$ cat src/rtl/decode_stage.sv
// IF/ID decode stage for the pipelined MIPS datapath: turns one instruction per cycle into
// registered ID/EX control fields, with load-use bubbles, flush handling and a sticky HALT.
package decode_pkg;
    typedef enum logic [3:0] {
        ALU_SLL, ALU_SRL, ALU_ADD, ALU_SUB, ALU_AND,
        ALU_OR, ALU_XOR, ALU_NOR, ALU_SLT, ALU_SLTU
    } aluop_t;

    localparam logic [5:0] OP_RTYPE = 6'h00, OP_J    = 6'h02, OP_JAL   = 6'h03,
                           OP_BEQ   = 6'h04, OP_BNE  = 6'h05, OP_ADDI  = 6'h08,
                           OP_ADDIU = 6'h09, OP_SLTI = 6'h0a, OP_SLTIU = 6'h0b,
                           OP_ANDI  = 6'h0c, OP_ORI  = 6'h0d, OP_XORI  = 6'h0e,
                           OP_LUI   = 6'h0f, OP_LW   = 6'h23, OP_SW    = 6'h2b,
                           OP_HALT  = 6'h3f;

    localparam logic [5:0] FN_SLL = 6'h00, FN_SRL  = 6'h02, FN_SLLV = 6'h04,
                           FN_SRLV = 6'h06, FN_JR  = 6'h08, FN_ADD  = 6'h20,
                           FN_ADDU = 6'h21, FN_SUB = 6'h22, FN_SUBU = 6'h23,
                           FN_AND  = 6'h24, FN_OR  = 6'h25, FN_XOR  = 6'h26,
                           FN_NOR  = 6'h27, FN_SLT = 6'h2a, FN_SLTU = 6'h2b;
endpackage

module decode_stage import decode_pkg::*; #(
    parameter int WORD_W    = 32,
    parameter int RF_ADDR_W = 5,
    parameter int HAZARD_EN = 1,
    parameter int LINK_REG  = 31
) (
    input  logic                 CLK,
    input  logic                 nRST,
    input  logic                 ihit,
    input  logic [31:0]          instr,
    input  logic [WORD_W-1:0]    npc,
    input  logic                 flush,
    input  logic                 ex_dren,
    input  logic [RF_ADDR_W-1:0] ex_wsel,
    output logic                 hazard_stall,
    output logic                 id_valid,
    output logic [RF_ADDR_W-1:0] id_rs,
    output logic [RF_ADDR_W-1:0] id_rt,
    output logic [RF_ADDR_W-1:0] id_wsel,
    output logic [4:0]           id_shamt,
    output logic [WORD_W-1:0]    id_imm,
    output logic [25:0]          id_jaddr,
    output logic [WORD_W-1:0]    id_npc,
    output aluop_t               id_aluop,
    output logic [1:0]           id_alusrc,
    output logic [2:0]           id_pcsrc,
    output logic [1:0]           id_regsrc,
    output logic                 id_regwrite,
    output logic                 id_dren,
    output logic                 id_dwen,
    output logic                 id_halt
);

    typedef struct packed {
        logic                 valid;
        logic [RF_ADDR_W-1:0] rs;
        logic [RF_ADDR_W-1:0] rt;
        logic [RF_ADDR_W-1:0] wsel;
        logic [4:0]           shamt;
        logic [WORD_W-1:0]    imm;
        logic [25:0]          jaddr;
        logic [WORD_W-1:0]    npc;
        aluop_t               aluop;
        logic [1:0]           alusrc;
        logic [2:0]           pcsrc;
        logic [1:0]           regsrc;
        logic                 regwrite;
        logic                 dren;
        logic                 dwen;
    } id_fields_t;

    logic [5:0]           opcode;
    logic [5:0]           funct;
    logic [RF_ADDR_W-1:0] rs_f;
    logic [RF_ADDR_W-1:0] rt_f;
    logic [RF_ADDR_W-1:0] rd_f;
    logic                 uses_rt;
    logic                 is_halt;
    id_fields_t           dec;
    id_fields_t           id_q;
    logic                 halt_q;

    assign opcode = instr[31:26];
    assign funct  = instr[5:0];
    assign rs_f   = RF_ADDR_W'(instr[25:21]);
    assign rt_f   = RF_ADDR_W'(instr[20:16]);
    assign rd_f   = RF_ADDR_W'(instr[15:11]);

    always_comb begin
        dec          = '0;
        uses_rt      = 1'b0;
        is_halt      = 1'b0;
        dec.valid    = 1'b1;
        dec.rs       = rs_f;
        dec.rt       = rt_f;
        dec.wsel     = rt_f;
        dec.shamt    = instr[10:6];
        dec.imm      = WORD_W'($signed(instr[15:0]));
        dec.jaddr    = instr[25:0];
        dec.npc      = npc;
        unique case (opcode)
            OP_RTYPE: begin
                uses_rt      = 1'b1;
                dec.wsel     = rd_f;
                dec.regwrite = 1'b1;
                case (funct)
                    FN_SLL:           begin dec.aluop = ALU_SLL; dec.alusrc = 2'd1; end
                    FN_SRL:           begin dec.aluop = ALU_SRL; dec.alusrc = 2'd1; end
                    FN_SLLV:          dec.aluop = ALU_SLL;
                    FN_SRLV:          dec.aluop = ALU_SRL;
                    FN_ADD, FN_ADDU:  dec.aluop = ALU_ADD;
                    FN_SUB, FN_SUBU:  dec.aluop = ALU_SUB;
                    FN_AND:           dec.aluop = ALU_AND;
                    FN_OR:            dec.aluop = ALU_OR;
                    FN_XOR:           dec.aluop = ALU_XOR;
                    FN_NOR:           dec.aluop = ALU_NOR;
                    FN_SLT:           dec.aluop = ALU_SLT;
                    FN_SLTU:          dec.aluop = ALU_SLTU;
                    FN_JR:            begin dec.regwrite = 1'b0; dec.pcsrc = 3'd2; end
                    default: begin
                        // Unrecognised funct issues as a harmless valid no-op.
                        dec       = '0;
                        dec.valid = 1'b1;
                        dec.npc   = npc;
                    end
                endcase
            end
            OP_ADDI, OP_ADDIU: begin dec.aluop = ALU_ADD;  dec.alusrc = 2'd2; dec.regwrite = 1'b1; end
            OP_SLTI:           begin dec.aluop = ALU_SLT;  dec.alusrc = 2'd2; dec.regwrite = 1'b1; end
            OP_SLTIU:          begin dec.aluop = ALU_SLTU; dec.alusrc = 2'd2; dec.regwrite = 1'b1; end
            OP_ANDI, OP_ORI, OP_XORI: begin
                dec.imm      = WORD_W'(instr[15:0]);
                dec.aluop    = (opcode == OP_ANDI) ? ALU_AND : (opcode == OP_ORI) ? ALU_OR : ALU_XOR;
                dec.alusrc   = 2'd2;
                dec.regwrite = 1'b1;
            end
            OP_LUI: begin
                dec.imm      = WORD_W'({instr[15:0], 16'h0000});
                dec.regsrc   = 2'd1;
                dec.regwrite = 1'b1;
            end
            OP_LW: begin
                dec.aluop    = ALU_ADD;
                dec.alusrc   = 2'd2;
                dec.regsrc   = 2'd2;
                dec.regwrite = 1'b1;
                dec.dren     = 1'b1;
            end
            OP_SW:  begin uses_rt = 1'b1; dec.aluop = ALU_ADD; dec.alusrc = 2'd2; dec.dwen = 1'b1; end
            OP_BEQ: begin uses_rt = 1'b1; dec.aluop = ALU_SUB; dec.pcsrc = 3'd5; end
            OP_BNE: begin uses_rt = 1'b1; dec.aluop = ALU_SUB; dec.pcsrc = 3'd4; end
            OP_J:   dec.pcsrc = 3'd3;
            OP_JAL: begin
                dec.pcsrc    = 3'd3;
                dec.regsrc   = 2'd3;
                dec.regwrite = 1'b1;
                dec.wsel     = RF_ADDR_W'(LINK_REG);
            end
            OP_HALT: is_halt = 1'b1;
            default: begin
                dec       = '0;
                dec.valid = 1'b1;
                dec.npc   = npc;
            end
        endcase
        // $0 is hardwired, so a write there must never reach the register file.
        if (dec.wsel == '0)
            dec.regwrite = 1'b0;
    end

    always_comb begin
        hazard_stall = (HAZARD_EN != 0) && ihit && ex_dren && (ex_wsel != '0) &&
                       ((ex_wsel == rs_f) || (uses_rt && (ex_wsel == rt_f))) &&
                       !flush && !halt_q;
    end

    // Bubbles clear every field; only reset releases the sticky halt flag.
    always_ff @(posedge CLK) begin
        if (!nRST) begin
            id_q   <= '0;
            halt_q <= 1'b0;
        end else if (flush || halt_q || hazard_stall || !ihit) begin
            id_q   <= '0;
        end else begin
            id_q   <= dec;
            halt_q <= is_halt;
        end
    end

    assign id_valid    = id_q.valid;
    assign id_rs       = id_q.rs;
    assign id_rt       = id_q.rt;
    assign id_wsel     = id_q.wsel;
    assign id_shamt    = id_q.shamt;
    assign id_imm      = id_q.imm;
    assign id_jaddr    = id_q.jaddr;
    assign id_npc      = id_q.npc;
    assign id_aluop    = id_q.aluop;
    assign id_alusrc   = id_q.alusrc;
    assign id_pcsrc    = id_q.pcsrc;
    assign id_regsrc   = id_q.regsrc;
    assign id_regwrite = id_q.regwrite;
    assign id_dren     = id_q.dren;
    assign id_dwen     = id_q.dwen;
    assign id_halt     = halt_q;

endmodule
$ cat config.mk
export PLATFORM = ihp-sg13g2
export DESIGN_NAME = decode_stage
export DESIGN_NICKNAME = d
export VERILOG_FILES = /design/src/rtl/decode_stage.sv
export SDC_FILE = /design/constraint.sdc
export NUM_CORES = 1
export LEC_CHECK = 0
export BUFFER_PORTS_ARGS = -buffer_cell sg13g2_buf_2
export CAP_MARGIN = 40
export CORE_AREA = 22 22 161 164
export CTS_BUF_LIST = sg13g2_buf_4
export CTS_CLUSTER_DIAMETER = 80
export DETAILED_ROUTE_END_ITERATION = 8
export DIE_AREA = 0 0 183 186
export PLACE_DENSITY = 0.74
export SLEW_MARGIN = 20
export SYNTH_ARGS = -nofsm -noshare
export SYNTH_HDL_FRONTEND = slang
export SYNTH_SLANG_ARGS = --single-unit
export TNS_END_PERCENT = 30
$ cat constraint.sdc
create_clock -name CLK -period 3.08 [get_ports CLK]
set_clock_uncertainty 0.1 [all_clocks]
set_input_delay 0.154 -clock CLK [delete_from_list [all_inputs] [get_ports CLK]]
set_output_delay 0.154 -clock CLK [all_outputs]
set_load 0.005 [all_outputs]
==> impl_metrics.py <==
metrics = {
    "grt": {
        "grt-ovfl-total": 0,
        "grt_pass1_wl_um": 32200,
        "antenna_found_initial": 0,
        "grt_pass1_vias": 4222,
        "grt_use_total_pct": 8.78,
        "grt_max_degree": 17,
    },
    "logic_synthesis": {
        "netlist_top_cells_area": "dfrbpq_1, and2_1, a21oi_1",
        "synth_cell_type_count": 32,
        "synth_top_area_share_pct": 64.1,
        "synth_area_um2": 8480,
        "synth_seq_area_share_pct": 64.1,
        "synth_largest_area_cell": "dfrbpq_1",
        "synth_flop_cell": "dfrbpq_1",
        "synth_warnings": 1,
        "synth_seq_cells": 111,
        "synth_area_per_cell_um2": 19.8,
        "syn_inst": 429,
    },
    "cts": {
        "numCtsBuffers": 17,
        "ctsHtreeMaxLevel": 4,
        "clk_pin_slew_ps": 50,
        "cts_tree": "done",
        "clock_path_buffers": 2,
        "cts-root-buf": "buf_4",
        "insertion_delay_ps": 290,
        "cts.sinks": 111,
    },
    "setup_path": {
        "critPathKind": "input pin to flop",
        "timing.reg2reg.setup_slack_ps": 990,
        "worstSetupStartpoint": "instr[29]",
        "required_ps": 3160,
        "r2r-end": "id_npc[26]",
        "reg2reg_depth": 10,
        "start_kind": "input pin",
        "end_kind": "flop",
        "cp.arrival_ps": 2250,
        "r2r-start": "id_halt",
        "crit_path_end": "id_npc[26]",
        "cp_max_fo": 8,
    },
    "floorplanning": {
        "die_height_um": 186,
        "core_area_um2": 19400,
        "num_tap_cells": 0,
        "num_rows": 37,
        "start_util_pct": 43.7,
        "ios": 201,
        "die_w_um": 183,
        "fp.dieArea_um2": 34000,
    },
    "drt": {
        "route.detailed.drc": 0,
        "drt_iter0_markers": 247,
        "drt-total-wl_um": 22400,
        "vias_per_cell": 5.08,
        "ant_nets": 0,
        "dr.pass1.iters": 4,
        "route.vias.total": 4086,
        "drt-wirelength-per-cell_um": 27.8,
    },
    "flow_run": {
        "cap_violations": 0,
    },
    "sta": {
        "drv_fanout": 1,
        "clock.fmax_ghz": 0.460,
        "hold_viol": 0,
        "rsz0062_at_grt": "false",
        "finalCritPeriodShare_pct": 70.5,
        "setup-violations-final": 0,
        "tightest_slew_ps": 291,
        "drv_slew": 0,
        "fin_crit_ps": 2170,
        "setup_tns_ps": 0,
        "slew_headroom_pct": 88.4,
    },
    "placement": {
        "placed_cell_area_um2": 10900,
        "port_buffers": 200,
        "globalplace.congestion": 0.633,
        "dp_hpwl_um": 17200,
    },
    "cells_and_area": {
        "fin_util_pct": 62.4,
        "syn_to_final_growth_pct": 42.6,
        "fin_area_um2": 12100,
        "drive_above_1_share_pct": 27.7,
        "nNetsFinal": 880,
        "multi_input_area_um2": 2570,
        "n_antenna_cell": 0,
        "regArea_um2": 5440,
        "nFillCells": 957,
    },
    "power": {
        "vdd_drop_max_mv": 2.47,
        "power_density_nw_per_um2": 220,
        "p_leak_nw": 539,
    },
    "run_status": {
        "status": "finished, violations left",
        "violations": "fanout limit",
    },
    "worst_hold_path": {
        "hold_class": "input pin to flop",
    },
}
==> report_power, final <==
group	internal [W]	switching, W
registers	0.00196	0.00000376
clock network	0.000203	0.000289
logic	0.000102	0.000105
total	0.00227	0.000397
==> placed cells by master (no fill, tap or decap), drive strengths merged, types with 8 or more instances in the layout <==
cell / synthesis / final
inv: 12 / 13
a21oi: 31 / 31
nand3: 13 / 13
xnor2: 9 / 9
o21ai: 13 / 13
nor2: 20 / 20
a21o: 8 / 8
nor4: 12 / 12
buf: 41 / 250
nor3: 11 / 11
dlygate4sd3: 0 / 56
and3: 13 / 13
dfrbpq: 111 / 111
nand4: 8 / 8
and2: 60 / 60
tiehi: 1 / 111
nand2: 34 / 34
==> sequential cells by signal, indices dropped and copies added (netlist names) <==
signal,count
id_imm,32
id_rs,5
id_dren,1
id_halt,1
id_pcsrc,3
id_valid,1
id_dwen,1
id_regsrc,2
id_rt,4
id_regwrite,1
id_jaddr,13
id_shamt,4
id_wsel,5
id_alusrc,2
id_aluop,4
id_npc,32
==> synth_stat cells (6+ instances only) <==
master    number
dfrbpq_1     111
and2_1        60
nand2_1       32
a21oi_1       31
buf_1         28
nor2_1        20
and3_1        13
nand3_1       13
o21ai_1       13
inv_1         11
nor3_1        11
nor4_1         9
xnor2_1        9
a21o_1         8
nand4_1        8
a22oi_1        7
nand2b_1       7
buf_2          6
==> how the worst min path moves through the flow <==
stage,start,end,slack [ps],cells past startpoint
after global placement,id_halt,id_halt,200,2
after global routing,instr[28],id_alusrc[1],20,3
after detailed placement,npc[22],id_npc[22],210,2
after floorplan,instr[15],id_imm[15],140,2
after CTS,instr[28],id_alusrc[1],30,3
final,ihit,id_imm[2],50,3
==> logic make-up (layout without fill, tap and decap cells) <==
family / count (synthesis) / count (layout) / share of synthesized area [%]
flip-flops: 111 / 111 / 64.1
XOR/XNOR: 11 / 11 / 1.88
buffers and inverters: 53 / 319 / 5.56
AND/OR/NAND/NOR: 189 / 189 / 20.7
AO/OA/AOI/OAI: 63 / 63 / 7.48
other: 1 / 111 / 0.0855
multiplexers: 1 / 1 / 0.214
==> layer usage <==
metal	GRT usage, %	vias to the layer above	routed length (µm)
Metal2	22.8	1795	12100
Metal5	0	-	0
Metal1	-	2156	-
Metal3	13.4	135	9500
Metal4	0.122	0	816
==> through the flow <==
step                      worst slack [ps]  power, W  hold slack, ps  cells
after detailed placement               910   0.00215             206    731
final                                  907   0.00267            54.2    805
after floorplan                       1680   0.00208             140    539
after CTS                              972   0.00268            26.2    805
after global routing                   751   0.00275            20.6    805
after global placement                1070   0.00215             196    731
==> worst max-delay path, stage by stage <==
cell and delay (ps):
dlygate4sd3_1 360, buf_2 130, nor2b_1 180, nand4_1 140, a221oi_1 180, nand2_1 140, nand2_1 160, inv_2 100
buf_1 160, buf_1 140, buf_1 150, buf_1 150, and2_1 100
==> final cells by class <==
cell class                 instances  share of cell area (%)
multi-input combinational        264                    21.2
sequential                       111                    44.9
inverter                          12                   0.555
timing repair buffer             289                    24.5
tie                              111                    6.66
clock inverter                     1                  0.0450
clock buffer                      17                    2.04
==> timing repair <==
action                    in CTS  in global routing
setup buffers                  0                  0
hold buffers                  56                  0
hold endpoints to repair      85                  0
resized for setup              0                  0
No activity file was read; power rests on OpenSTA's default activity.
